**src/rtl/adder_pkg.sv**
```systemverilog
// Shared types and constants for the sliced add/subtract sequencer.
// Holds the controller state encoding, default datapath sizes and the step-count helper.
package adder_pkg;

  typedef enum logic [1:0] {
    IDLE = 2'd0,
    RUN  = 2'd1,
    DONE = 2'd2
  } state_e;

  localparam int DEFAULT_WIDTH = 32;
  localparam int DEFAULT_SLICE = 8;

  function automatic int calc_steps(input int width, input int slice);
    return width / slice;
  endfunction

endpackage

```
**src/rtl/cla_slice.sv**
```systemverilog
// SLICE-bit carry-look-ahead adder built from per-bit generate/propagate cells.
// Also exposes the carry into its top bit so the caller can derive signed overflow.
module cla_slice
  import adder_pkg::*;
#(
  parameter int SLICE = DEFAULT_SLICE
) (
  input  logic [SLICE-1:0] a,
  input  logic [SLICE-1:0] b,
  input  logic             c_in,
  output logic [SLICE-1:0] s,
  output logic             c_out,
  output logic             c_msb
);

  logic [SLICE-1:0] g;
  logic [SLICE-1:0] p;
  logic [SLICE:0]   c;
  logic             acc;

  assign g = a & b;
  assign p = a ^ b;

  // Each carry is expanded independently from c_in so no carry waits on its neighbour.
  always_comb begin
    c   = '0;
    acc = 1'b0;
    c[0] = c_in;
    for (int i = 0; i < SLICE; i++) begin
      acc = c_in;
      for (int j = 0; j <= i; j++) begin
        acc = g[j] | (p[j] & acc);
      end
      c[i+1] = acc;
    end
  end

  assign s     = p ^ c[SLICE-1:0];
  assign c_out = c[SLICE];
  assign c_msb = c[SLICE-1];

endmodule

```
**src/rtl/adder_sequencer.sv**
```systemverilog
// Multi-cycle WIDTH-bit add/subtract that steps one narrow CLA slice across the operands,
// LSB slice first, with a registered carry between steps and valid/ready on both sides.
module adder_sequencer
  import adder_pkg::*;
#(
  parameter int WIDTH = DEFAULT_WIDTH,
  parameter int SLICE = DEFAULT_SLICE
) (
  input  logic             clk,
  input  logic             reset_n,
  input  logic             in_valid,
  output logic             in_ready,
  input  logic [WIDTH-1:0] a,
  input  logic [WIDTH-1:0] b,
  input  logic             sub,
  output logic             out_valid,
  input  logic             out_ready,
  output logic [WIDTH-1:0] sum,
  output logic             cout,
  output logic             ovf,
  output logic             busy
);

  localparam int STEPS  = calc_steps(WIDTH, SLICE);
  localparam int STEP_W = (STEPS > 1) ? $clog2(STEPS) : 1;

  state_e             state_q, state_d;
  logic [WIDTH-1:0]   a_q, a_d;
  logic [WIDTH-1:0]   b_q, b_d;
  logic [WIDTH-1:0]   sum_q, sum_d;
  logic               carry_q, carry_d;
  logic [STEP_W-1:0]  step_q, step_d;
  logic               cout_q, cout_d;
  logic               ovf_q, ovf_d;

  logic [SLICE-1:0]   slice_s;
  logic               slice_cout;
  logic               slice_cmsb;
  logic               last_step;

  cla_slice #(
    .SLICE (SLICE)
  ) u_slice (
    .a     (a_q[SLICE-1:0]),
    .b     (b_q[SLICE-1:0]),
    .c_in  (carry_q),
    .s     (slice_s),
    .c_out (slice_cout),
    .c_msb (slice_cmsb)
  );

  assign last_step = (step_q == STEP_W'(STEPS - 1));

  // Subtraction is folded in at accept time: B is inverted and the carry seeded with 1.
  always_comb begin
    state_d = state_q;
    a_d     = a_q;
    b_d     = b_q;
    sum_d   = sum_q;
    carry_d = carry_q;
    step_d  = step_q;
    cout_d  = cout_q;
    ovf_d   = ovf_q;
    case (state_q)
      IDLE: begin
        if (in_valid) begin
          state_d = RUN;
          a_d     = a;
          b_d     = b ^ {WIDTH{sub}};
          carry_d = sub;
          step_d  = '0;
        end
      end
      RUN: begin
        a_d     = a_q >> SLICE;
        b_d     = b_q >> SLICE;
        sum_d   = (sum_q >> SLICE) | (WIDTH'(slice_s) << (WIDTH - SLICE));
        carry_d = slice_cout;
        step_d  = step_q + STEP_W'(1);
        if (last_step) begin
          state_d = DONE;
          step_d  = '0;
          cout_d  = slice_cout;
          ovf_d   = slice_cmsb ^ slice_cout;
        end
      end
      DONE: begin
        if (out_ready) begin
          state_d = IDLE;
        end
      end
      default: state_d = IDLE;
    endcase
  end

  always_ff @(posedge clk or negedge reset_n) begin
    if (!reset_n) begin
      state_q <= IDLE;
      a_q     <= '0;
      b_q     <= '0;
      sum_q   <= '0;
      carry_q <= 1'b0;
      step_q  <= '0;
      cout_q  <= 1'b0;
      ovf_q   <= 1'b0;
    end else begin
      state_q <= state_d;
      a_q     <= a_d;
      b_q     <= b_d;
      sum_q   <= sum_d;
      carry_q <= carry_d;
      step_q  <= step_d;
      cout_q  <= cout_d;
      ovf_q   <= ovf_d;
    end
  end

  // Handshake outputs decode the registered state only.
  assign in_ready  = (state_q == IDLE);
  assign out_valid = (state_q == DONE);
  assign busy      = (state_q == RUN) || (state_q == DONE);
  assign sum       = sum_q;
  assign cout      = cout_q;
  assign ovf       = ovf_q;

endmodule

```
**config.mk**
```make
export PLATFORM = asap7
export DESIGN_NAME = adder_sequencer
export DESIGN_NICKNAME = d
export VERILOG_FILES = /design/src/rtl/adder_pkg.sv /design/src/rtl/cla_slice.sv /design/src/rtl/adder_sequencer.sv
export SDC_FILE = /design/constraint.sdc
export NUM_CORES = 1
export LEC_CHECK = 0
export ABC_AREA = 1
export ABC_CLOCK_PERIOD_IN_PS = 470
export BUFFER_PORTS_ARGS = -buffer_cell BUFx2_ASAP7_75t_R
export CORE_UTILIZATION = 35
export CORNER = TC
export DETAILED_ROUTE_END_ITERATION = 10
export PLACE_DENSITY_LB_ADDON = 0.1
export REMOVE_ABC_BUFFERS = 1
export SLEW_MARGIN = 40
export SYNTH_ARGS = -nofsm -noshare
export SYNTH_HDL_FRONTEND = slang
export SYNTH_SLANG_ARGS = --single-unit
export TNS_END_PERCENT = 50
```
**constraint.sdc**
```tcl
# times in ps, capacitances in fF
create_clock -name clk -period 470 [get_ports clk]
set_input_delay 47 -clock clk [delete_from_list [all_inputs] [get_ports clk]]
set_output_delay 47 -clock clk [all_outputs]
set_load 5 [all_outputs]
```
Yosys cells after proc, flatten, opt, wreduce, memory -nomap -nowiden
Cells that the tools add are included.

Reduce and logical (&&, ||, !) cells: 6. $add $sub $neg: 1. Mux-type cells: 13. Bitwise logic cells: 22. Equality and inequality tests: 6.

Operator list (number): $pmux 32 s2 (2); $mux 32 (2); $or 24x32->32 (1); $xor 32x32->32 (1); $xor 8x8->8 (2); $mux 2 (5); $and 1x1->1 (8); $and 8x8->8 (1); $or 1x1->1 (8); $pmux 2 s3 (1); $eq 2x2->1 const B (2); $ne 2x2->1 const B (2); $pmux 2 s2 (1); $reduce_and 2->1 (2); $reduce_and 3->1 (1); $add 2x1->2 const B (1); $eq 2x1->1 const B (1); $logic_not 2->1 (1); $ne 2x1->1 const B (1); $pmux 1 s2 (1); $reduce_bool 2->1 (1); $logic_or 1x1->1 (1); $mux 1 (1); $xor 1x1->1 (1).

Output and inout port bits: 37. Register bits after elaboration: 103. Logic and storage cells: 56. Bits of input ports: 69.

Longest topological paths before layout
Gate-level depths: netlist of the first run.

Depth after elaboration: 18. Mapped depth: 19. Mapped depth without buffers: 19.

Cells and area by module
Synthesis of the first run repeated with hierarchy kept, for this count alone.

Cell total of the unflattened synthesis: 679. Area total of the unflattened synthesis: 92.291 um^2.

Modules (own cells, without submodules): adder_sequencer (times used 1, seq. area each 39.045 um^2, cells each 655, area an instance 89.492 um^2); cla_slice (times used 1, seq. area each 0.000 um^2, cells each 24, area an instance 2.799 um^2).

Least setup slack after synthesis of the first run
Ideal clock, no wire load.

Kind: flip-flop to flip-flop. Start: register b_q[0]. End: register ovf_q (netlist: ovf). Data arrival time: 446.3 ps. Library setup time: 27.0 ps. Required time: 443.0 ps. Stages on the path, launching flop included: 19. Path buffers: 0. Slack: -3.3 ps. Clock period less this slack: 473.3 ps. Cell sequence: DFFASRHQNx1 -> INVx1 -> FAx1 -> INVx1 -> FAx1 -> INVx1 -> FAx1 -> INVx1 -> FAx1 -> INVx1 -> FAx1 -> INVx1 -> FAx1 -> INVx1 -> FAx1 -> INVx1 -> FAx1 -> XNOR2x2 -> OAI21x1.

Word-level cells in the longest chain between the ends: 18. Elaborated cells between the ends (all ways): 19. Those cells by class: bitwise (19).

Ends and longest elaborated chain: from (decl) (RTL line adder_sequencer.sv:29) `logic [WIDTH-1:0] b_q, b_d;`; from (signal assigned) (RTL line adder_sequencer.sv:100) `b_q <= '0;`; from (signal assigned) (RTL line adder_sequencer.sv:109) `b_q <= b_d;`; $xor 8x8->8 (RTL line cla_slice.sv:22) `assign p = a ^ b;`; $and 1x1->1 (RTL line cla_slice.sv:32) `acc = g[j] | (p[j] & acc);`; $or 1x1->1 (*) (RTL line cla_slice.sv:32); $and 1x1->1 (*) (RTL line cla_slice.sv:32); $or 1x1->1 (*) (RTL line cla_slice.sv:32); $and 1x1->1 (*) (RTL line cla_slice.sv:32); $or 1x1->1 (*) (RTL line cla_slice.sv:32); $and 1x1->1 (*) (RTL line cla_slice.sv:32); (+2 left out); $or 1x1->1 (*) (RTL line cla_slice.sv:32); $and 1x1->1 (*) (RTL line cla_slice.sv:32); $or 1x1->1 (*) (RTL line cla_slice.sv:32); $and 1x1->1 (*) (RTL line cla_slice.sv:32); $or 1x1->1 (*) (RTL line cla_slice.sv:32); $and 1x1->1 (RTL line cla_slice.sv:32); $or 1x1->1 (RTL line cla_slice.sv:32); $xor 1x1->1 (*) (RTL line adder_sequencer.sv:84) `ovf_d = slice_cmsb ^ slice_cout;`; to (signal assigned) (RTL line adder_sequencer.sv:114) `ovf_q <= ovf_d;`; to (decl) (RTL line adder_sequencer.sv:34) `logic ovf_q, ovf_d;`.

Every way passes the cells marked *; elsewhere a longest branch is shown, timed or not. A chain may end at the register's enable or synchronous reset.

Final worst setup path of the first run
Start: register b_q[0]. End: register carry_q.

Word-level cells in the longest chain between the ends: 18. Elaborated cells between the ends (all ways): 19. Those cells by class: mux (1); bitwise (18).

Ends and longest elaborated chain: $xor 8x8->8 (RTL line cla_slice.sv:22); $and 1x1->1 (RTL line cla_slice.sv:32); $or 1x1->1 (*) (RTL line cla_slice.sv:32); $and 1x1->1 (*) (RTL line cla_slice.sv:32); $or 1x1->1 (*) (RTL line cla_slice.sv:32); $and 1x1->1 (*) (RTL line cla_slice.sv:32); $or 1x1->1 (*) (RTL line cla_slice.sv:32); $and 1x1->1 (*) (RTL line cla_slice.sv:32); (+2 left out); $or 1x1->1 (*) (RTL line cla_slice.sv:32); $and 1x1->1 (*) (RTL line cla_slice.sv:32); $or 1x1->1 (*) (RTL line cla_slice.sv:32); $and 1x1->1 (*) (RTL line cla_slice.sv:32); $or 1x1->1 (*) (RTL line cla_slice.sv:32); $and 1x1->1 (*) (RTL line cla_slice.sv:32); $or 1x1->1 (*) (RTL line cla_slice.sv:32); $pmux 1 s2 (*) (RTL line adder_sequencer.sv:64) `case (state_q)`; to (signal assigned) (RTL line adder_sequencer.sv:111) `carry_q <= carry_d;`; to (decl) (RTL line adder_sequencer.sv:31) `logic carry_q, carry_d;`.

Marks and branches as above.

==> impl_metrics.yaml, run 1 <==
flow_run:
  maxCapViolCount: 0
setup_path:
  path_max_fanout: 2
  required_ps: 530
  worstSetupPathType: "reg2reg"
  slowest_stage: "DFFASRHQNx1"
  worstSetupStartpointType: "flip-flop"
  crit_top_cell: "FAx1"
  worstPathCellList: "INVx2 -> FAx1 -> INVx1 -> FAx1 -> INVx1 -> FAx1 -> INVx1 -> FAx1 -> INVx1 -> FAx1 -> INVx1 -> FAx1 -> INVx1 -> FAx1 -> INVx1 -> FAx1 -> BUFx3 -> NAND3x1 -> NAND2x1 -> AOI21x1"
  slowest_delay_ps: 63
  reg2reg_slack_ps: -5
  critPathLaunch: "b_q[0]"
  regToRegStartpoint: "b_q[0]"
  endpoint_kind: "flip-flop"
  arrival_ps: 535
placed_design:
  place.gp.congestion: 0.525
  io_buffers: 105
  dp_worst_setup_slack_ps: -10.2
  placed_cell_area_um2: 108
  place_hpwl_um: 1210
detailed_routing:
  drc: 0
  vias: 6000
  post_drt_wl_per_cell_um: 1.74
  drt_first_iter_violations: 116
  wl_um: 1780
  first_pass_iters: 3
  viasPerCell: 5.88
  ant_nets: 0
cells_and_area:
  fin_util_pct: 42.1
  regArea_um2: 39.0
  fin_nets: 973
  drive_gt1_share_pct: 21.8
  area_growth_syn_to_layout_pct: 18.0
  final_area_um2: 112
  fillers: 1401
  diodes: 0
  multi_input_area_um2: 45.6
sta:
  timing.fmax_mhz: 2110
  post-route-period-util_pct: 101
  maxSlewHeadroom_pct: 45.8
  rsz0062_at_grt: "yes"
  worst_hold_slack_ps: 4.14
  worst_slew_pin_slew_ps: 174
  setup-violations-final: 4
  clock_skew_ps: 4.86
  setup_ws_ps: -4.64
  slew_viol_final: 0
  hold_viol: 0
  finalSetupTns_ps: -14.7
  fin_crit_ps: 475
global_routing:
  grt-ovfl-total: 0
  grt_pass1_vias: 5981
  grt_pass1_wl_um: 2880
  grt_max_degree: 66
  grt_use_total_pct: 6.48
die:
  die_x_um: 18.4
  die_y_um: 18.4
  num_io_pins: 106
  core_um2: 265
  start_util_pct: 35.7
  die_area_um2: 340
  placementRows: 60
clock_network:
  cts_setup_buffers: 0
  clock_latency_ps: 69
  cts.clk_slew.worst_paths_ps: 32
  numCtsBuffers: 9
  clockRootBuffer: "BUFx4"
  htree_levels: 3
  cts_tree: "built"
  cts_buffer_depth: 2
  cts_sinks: 103
synthesis:
  ys_warn_count: 1
  synth_seq_cells: 103
  synth_area_um2: 94.6
  syn_area_per_cell_um2: 0.137
  ys_types: 26
  ys_seq_area_share_pct: 41.3
  netlist_instances: 690
worst_hold_path:
  hp-class: "in2async"
pwr:
  ir_worst_vdd_v: 0.00582
  power.leakage_nw: 66.0
  powerDensity_mw_per_mm2: 15300
outcome:
  status: "finished with violations"
  violations: "setup timing"
## final timing paths
check,cells past startpoint,end
worst max-delay path,20,carry_q
worst min-delay path,3,sum[7]
worst max register to register,20,carry_q
worst min register to register,1,a_q[27]
max in group asynchronous,4,step_q[0]
min in group clk,4,a_q[30]
## registers in the layout, indices dropped and copies added (netlist names)
name / count
a_q: 32
b_q: 32
carry_q: 1
cout: 1
ovf: 1
state_q: 2
step_q: 2
sum: 32
## kinds of logic after synthesis
logic type	synth area share, %
AND/OR/NAND/NOR	25.7
buffers and inverters	10.4
XOR/XNOR	5.59
AO/OA/AOI/OAI	15.2
adder cells (fa/ha/maj)	1.73
other	0.0462
flip-flops	41.3
## routing by layer
| layer | routed length, um | up-vias | track usage, % | part of all wire (%) |
|---|---|---|---|---|
| M6 | 0 | 0 | 0 | 0 |
| M2 | 779 | 3355 | 15.6 | 44 |
| M5 | 74 | 0 | 2.43 | 4.2 |
| M3 | 826 | 212 | 12.4 | 46 |
| M7 | 0 | - | 0 | 0 |
| M4 | 98 | 62 | 1.45 | 5.5 |
| M1 | - | 2371 | - | - |
## Yosys cell counts, drive strengths merged
master     instances  area, um2
INV              139       6.18
NOR2             109       9.65
DFFASRHQN        103       39.0
NAND2             74       6.59
OAI21             61       7.12
BUF               43       3.69
AO21              32       2.80
XOR2              32       5.13
AOI21             26       3.03
NAND3             26       4.17
NOR3              24       3.85
OAI22              9       1.31
FA                 8       1.63
AND2               1     0.0875
OA21               1      0.102
TIEHI              1     0.0437
XNOR2              1      0.160
## final cells by class
class	instances	share of cell area, %
tie cells	103	4.03
inverters	139	5.56
repair buffers	136	9.73
clock inverters	4	0.392
clock buffers	12	1.32
well taps	120	3.13
multi-input cells	404	40.9
flip-flops and latches	103	35.0
## through the flow
stage | total power, mW | cells
final | 1.71 | 1021
after global routing | 1.80 | 1021
after CTS | 1.73 | 1017
after detailed placement | 1.57 | 991
after global placement | 1.57 | 991
after floorplan | 1.42 | 749
## timing repair
item                                    in CTS  in global routing
endpoints found under the hold margin        9                 31
resized for setup                            2                  0
hold buffers                                10                  2
endpoints found under the setup margin       4                  4
## worst max-delay path: cells and delay by family, from the launching register on
kind	cells	cell delay [ps]
fa+ha+maj	8	199
simple gates	2	27
flops	1	63
compound gates	1	11
buf+inv	9	165
## placed cells by master (no fill, tap or decap)
cell / count
OA21x2: 1
BUFx6f: 3
INVx4: 1
DFFASRHQNx1: 103
BUFx16f: 2
OAI22x1: 9
INVx5: 1
BUFx3: 14
NAND2x2: 2
BUFx2: 116
INVx2: 3
INVx1: 134
FAx1: 8
XOR2x2: 32
XNOR2x2: 1
OAI21x1: 61
AOI21x1: 26
INVx6: 3
NOR2x2: 2
BUFx10: 1
NOR3x1: 24
AND2x2: 1
TIEHIx1: 103
BUFx4: 10
AO21x1: 32
NAND2x1: 72
INVx3: 1
NAND3x1: 26
BUFx8: 2
NOR2x1: 107
## report_power, final
part / internal (mW) / switching [mW] / total, mW
logic: 0.377 / 0.674 / 1.05
clock network: 0.0635 / 0.0944 / 0.158
registers: 0.426 / 0.0786 / 0.504
Note: power is estimated with default switching activity, not from simulation.
==> run 2: changes to the inputs <==
--- a/config.mk
+++ b/config.mk
@@ -8,6 +8,9 @@
 export ABC_AREA = 1
 export ABC_CLOCK_PERIOD_IN_PS = 470
 export BUFFER_PORTS_ARGS = -buffer_cell BUFx2_ASAP7_75t_R
+export CELL_PAD_IN_SITES_DETAIL_PLACEMENT = 0
+export CELL_PAD_IN_SITES_GLOBAL_PLACEMENT = 1
+export CORE_ASPECT_RATIO = 1.1
 export CORE_UTILIZATION = 35
 export CORNER = TC
 export DETAILED_ROUTE_END_ITERATION = 10
==> impl_metrics.yaml, run 2 (synthesis gave the netlist of run 1 again) <==
outcome:
  status: "finished with violations"
  violations: "setup timing"
placed_design:
  io_buffers: 105
  placedCellCount: 996
  place.gp.congestion: 0.538
  placed_cell_area_um2: 108
  dp_worst_setup_slack_ps: -10.8
  place_hpwl_um: 1210
cells_and_area:
  final_common_cell: "INVx1"
  drive_gt1_share_pct: 22.0
  fin_cells: 1028
  fin_util_pct: 42.3
  final_cell_mix: "INVx1, BUFx2, NOR2x1"
  diodes: 0
  final_area_um2: 112
  fin_nets: 974
  area_growth_syn_to_layout_pct: 18.7
detailed_routing:
  post_drt_wl_per_cell_um: 1.77
  viasPerCell: 5.76
  ant_nets: 0
  first_pass_iters: 4
  vias: 5923
  drt_first_iter_violations: 133
  wl_m3_um: 866
  wl_um: 1820
  dr_wl_m4_um: 90
  drc: 0
  wl_m2_um: 782
worst_hold_path:
  hp-class: "in2reg"
  hp-start: "a[27]"
  whs_path_depth: 4
  hold-path-endpoint: "a_q[27]"
sta:
  worst_hold_slack_ps: 8.20
  setup_ws_ps: -8.76
  rsz0062_at_grt: "yes"
  finalSetupTns_ps: -20.0
  slew_viol_final: 0
  maxSlewHeadroom_pct: 45.4
  hold_viol: 0
  worst_slew_pin_slew_ps: 175
  timing.fmax_mhz: 2090
  post-route-period-util_pct: 102
  clock_skew_ps: 5.94
  fin_crit_ps: 479
  setup-violations-final: 3
pwr:
  ir_worst_vdd_v: 0.00601
  power.leakage_nw: 66.7
  powerDensity_mw_per_mm2: 15400
  total_power_mw: 1.73
setup_path:
  reg2reg_to: "ovf"
  path_max_fanout: 2
  regToRegStartpoint: "b_q[0]"
  arrival_ps: 526
  worstSetupStartpointType: "flip-flop"
  worstSetupPathType: "reg2reg"
  ff2ff_path_depth: 18
  reg2reg_slack_ps: -9
  required_ps: 517
  endpoint_kind: "flip-flop"
die:
  die_y_um: 19.2
  die_x_um: 17.7
  placementRows: 63
  num_io_pins: 106
  start_util_pct: 35.6
  core_um2: 265
  die_area_um2: 340
global_routing:
  grt_pass1_vias: 6019
  grt_pass1_wl_um: 2970
  grt_use_total_pct: 6.74
  grt-ovfl-total: 0
  grt_max_degree: 67
clock_network:
  cts_setup_buffers: 0
  clockRootBuffer: "BUFx4"
  cts_tree: "built"
  clock_latency_ps: 69
  cts_buffer_depth: 2
  cts_sinks: 103
  htree_levels: 3
  numCtsBuffers: 9
  cts.clk_slew.worst_paths_ps: 29
flow_run:
  maxCapViolCount: 0
==> run 2: cell count changes in the layout (fill, tap and decap cells not counted), sizes merged <==
cell,change
BUF,+3
INV,-2
==> run 2: how the worst max path moves through the flow <==
| stage | startpoint | to | cells past startpoint |
|---|---|---|---|
| global placement | b_q[0] | ovf | 18 |
| global route | b_q[0] | ovf | 18 |
| CTS | b_q[0] | ovf | 18 |
| detailed placement | b_q[0] | ovf | 18 |
| finish | b_q[0] | ovf | 18 |
| floorplan | state_q[0] | a_q[24] | 2 |
==> run 2: per-layer routing <==
metal  share of wire [%]  up-vias  track usage (%)
M7                     0        -                0
M6                     0        0                0
M5                   4.1        0             2.37
M4                   5.0       67             1.61
M3                    48      212             13.2
M2                    43     3271             15.8
M1                     -     2373                -
==> run 2: cell type report <==
| cell class | instances | area, um2 |
|---|---|---|
| clock buffers | 14 | 1.62 |
| inverters | 139 | 6.23 |
| well taps | 126 | 3.67 |
| repair buffers | 137 | 11.4 |
| flip-flops and latches | 103 | 39.0 |
| fillers | 1401 | 153 |
| multi-input cells | 404 | 45.6 |
| tie cells | 103 | 4.51 |
| clock inverters | 2 | 0.146 |
==> run 2: power breakdown <==
| part | internal, mW | switching, mW | total (mW) |
|---|---|---|---|
| registers | 0.426 | 0.0841 | 0.510 |
| clock network | 0.0637 | 0.0862 | 0.150 |
| logic | 0.392 | 0.675 | 1.07 |
| total | 0.882 | 0.845 | 1.73 |
==> run 2: repair_timing <==
action | in CTS | in global routing
pin swaps | 3 | 0
resized for setup | 3 | 0
hold endpoints to repair | 9 | 9
setup endpoints to repair | 4 | 4
hold buffers | 10 | 2
==> run 2: worst max-delay path, stage by stage, from the launching register on <==
cell	delay, ps
DFFASRHQNx1	63
INVx2	13
FAx1	23
INVx1	17
FAx1	22
INVx1	17
FAx1	23
INVx1	18
FAx1	24
INVx1	18
FAx1	23
INVx1	18
FAx1	23
INVx1	17
FAx1	29
INVx1	20
FAx1	34
XNOR2x2	43
OAI21x1	12
==> run 3: changes to the inputs <==
--- a/config.mk
+++ b/config.mk
@@ -5,7 +5,6 @@
 export SDC_FILE = /design/constraint.sdc
 export NUM_CORES = 1
 export LEC_CHECK = 0
-export ABC_AREA = 1
 export ABC_CLOCK_PERIOD_IN_PS = 470
 export BUFFER_PORTS_ARGS = -buffer_cell BUFx2_ASAP7_75t_R
 export CELL_PAD_IN_SITES_DETAIL_PLACEMENT = 0
==> impl_metrics.yaml, run 3 <==
outcome:
  status: "finished with violations"
  violations: "setup timing"
global_routing:
  grt_pass1_wl_um: 2690
  grt-ovfl-total: 0
  grt_max_degree: 66
  grt_use_total_pct: 7.18
  grt_pass1_vias: 5297
cells_and_area:
  drive_gt1_share_pct: 34.3
  fin_nets: 818
  regArea_um2: 39.0
  diodes: 0
  multi_input_area_um2: 30.4
  fillers: 1151
  fin_cells: 860
  final_cell_mix: "INVx1, BUFx2, DFFASRHQNx1, TIEHIx1, OR3x1"
  fin_util_pct: 43.4
  area_growth_syn_to_layout_pct: 21.0
  final_area_um2: 95.2
  final_common_cell: "INVx1"
detailed_routing:
  first_pass_iters: 3
  drc: 0
  drt_first_iter_violations: 132
  vias: 5506
  wl_um: 1690
  viasPerCell: 6.40
  ant_nets: 0
  wl_m2_um: 688
  wl_m3_um: 798
  dr_wl_m4_um: 135
  post_drt_wl_per_cell_um: 1.96
sta:
  slew_viol_final: 0
  clock_skew_ps: 4.26
  worst_slew_pin_slew_ps: 175
  worst_hold_slack_ps: 9.31
  maxSlewHeadroom_pct: 45.3
  setup_ws_ps: -22.2
  rsz0062_at_grt: "yes"
  hold_viol: 0
  finalSetupTns_ps: -24.1
  post-route-period-util_pct: 105
  setup-violations-final: 2
  timing.fmax_mhz: 2030
  fin_crit_ps: 492
setup_path:
  required_ps: 518
  worstSetupPathType: "reg2reg"
  worstSetupStartpointType: "flip-flop"
  slowest_delay_ps: 67
  endpoint_kind: "flip-flop"
  slowest_stage: "DFFASRHQNx1"
  worstPathCellList: "INVx2 -> FAx1 -> INVx1 -> FAx1 -> INVx1 -> FAx1 -> INVx1 -> FAx1 -> INVx1 -> FAx1 -> INVx1 -> FAx1 -> INVx1 -> FAx1 -> INVx1 -> FAx1 -> NAND2x1 -> OA21x2"
  ff2ff_path_depth: 18
  path_max_fanout: 3
  path_depth: 18
  critPathLaunch: "b_q[0]"
  reg2reg_slack_ps: -22
  cp_top_family: "adder cells"
  arrival_ps: 540
  reg2reg_to: "sum[31]"
  regToRegStartpoint: "b_q[0]"
  crit_top_cell: "FAx1"
  critPathBufInv: 8
synthesis:
  syn_area_per_cell_um2: 0.146
  yosysMostFrequentCell: "INVx1"
  ys_warn_count: 1
  netlist_instances: 538
  synth_seq_cells: 103
  synth_common_cells: "INVx1, DFFASRHQNx1, OR3x1, OA21x2"
  ys_async_sr_fraction_pct: 100
  synth_area_um2: 78.6
  ys_top_cells_by_area: "DFFASRHQNx1, INVx1, XOR2x2"
  ys_seq_area_share_pct: 49.6
  yosysTopAreaCell: "DFFASRHQNx1"
  synthFlopType: "DFFASRHQNx1"
  ys_types: 25
  yosysTopAreaCellShare_pct: 49.6
clock_network:
  htree_levels: 3
  numCtsBuffers: 9
  clock_latency_ps: 66
  cts_tree: "built"
  cts_sinks: 103
  cts_buffer_depth: 2
  cts.clk_slew.worst_paths_ps: 29
  clockRootBuffer: "BUFx4"
flow_run:
  maxCapViolCount: 0
die:
  start_util_pct: 35.8
  die_area_um2: 289
  placementRows: 57
  core_um2: 219
  die_y_um: 17.7
  num_io_pins: 106
  die_x_um: 16.3
pwr:
  seqPwrFrac_pct: 31.7
  swShare_pct: 40.7
  total_power_mw: 1.55
  p_sw_mw: 0.630
  internal_power_mw: 0.918
  pwr-share-comb_pct: 57.2
  power.leakage_nw: 58.6
  ir_worst_vdd_v: 0.00360
  powerDensity_mw_per_mm2: 16300
  clockPowerShare_pct: 11.1
placed_design:
  io_buffers: 105
  placedCellCount: 827
  placed_cell_area_um2: 91.3
  place.gp.congestion: 0.505
  dp_worst_setup_slack_ps: -28.4
  place_hpwl_um: 1090
worst_hold_path:
  hp-class: "in2async"
==> run 3: changes by cell type after synthesis, sizes merged, moves of 24 or more <==
cell,delta
OA21,+35
NOR3,-24
OA211,+25
NAND2,-59
NAND3,-26
OR3,+49
OAI21,-58
AO32,+26
NOR2,-109
==> run 3: what timing repair did <==
item,in CTS,in global routing
setup buffers,0,3
hold buffers,10,2
gates cloned,0,0
gates resized for setup,0,3
setup endpoints to repair,3,4
hold endpoints to repair,9,14
pin swaps,1,0
==> run 3: worst max-delay path by stage <==
| stage | slack [ps] | end |
|---|---|---|
| global route | -49 | sum[31] |
| CTS | -33 | sum[31] |
| finish | -22 | sum[31] |
| floorplan | -62 | a_q[24] |
| detailed placement | -28 | sum[31] |
| global placement | -21 | sum[31] |
==> run 3: kinds of logic (layout without fill, tap and decap cells) <==
logic type	Yosys count	after routing	synth area share [%]
AOI/OAI and AO/OA	149	149	20.9
xor gates and xnor gates	33	33	6.73
adders and majority gates	8	8	2.08
buffers and inverters	166	272	11.7
DFF	103	103	49.6
other	1	103	0.0556
and+or+nand+nor	78	78	8.90
==> run 3: worst min-delay path, stage by stage <==
cell,delay [ps]
BUFx2,13
BUFx3,24
BUFx12f,23
==> run 3: layout make-up <==
class / count / share of cell area, %
clock buffers: 16 / 2.27
inverters: 126 / 5.93
multi-input cells: 268 / 31.9
flip-flops and latches: 103 / 41.0
well taps: 114 / 3.49
tie cells: 103 / 4.73
repair buffers: 130 / 10.7
==> run 3: layer usage <==
metal	vias to the layer above	part of all wire, %	global-route usage (%)
M4	57	8.0	1.97
M1	2041	-	-
M6	0	0	0
M7	-	0	0
M3	305	47	14.0
M5	0	3.9	2.65
M2	3103	41	16.6
==> run 3: power groups by stage <==
stage	registers [mW]	clock network (mW)	logic, mW
2_1_floorplan	0.508	0	0.703
3_3_place_gp	0.498	0	0.872
3_5_place_dp	0.499	0	0.879
4_1_cts	0.491	0.175	0.884
5_1_grt	0.497	0.181	0.935
6_report	0.490	0.171	0.886
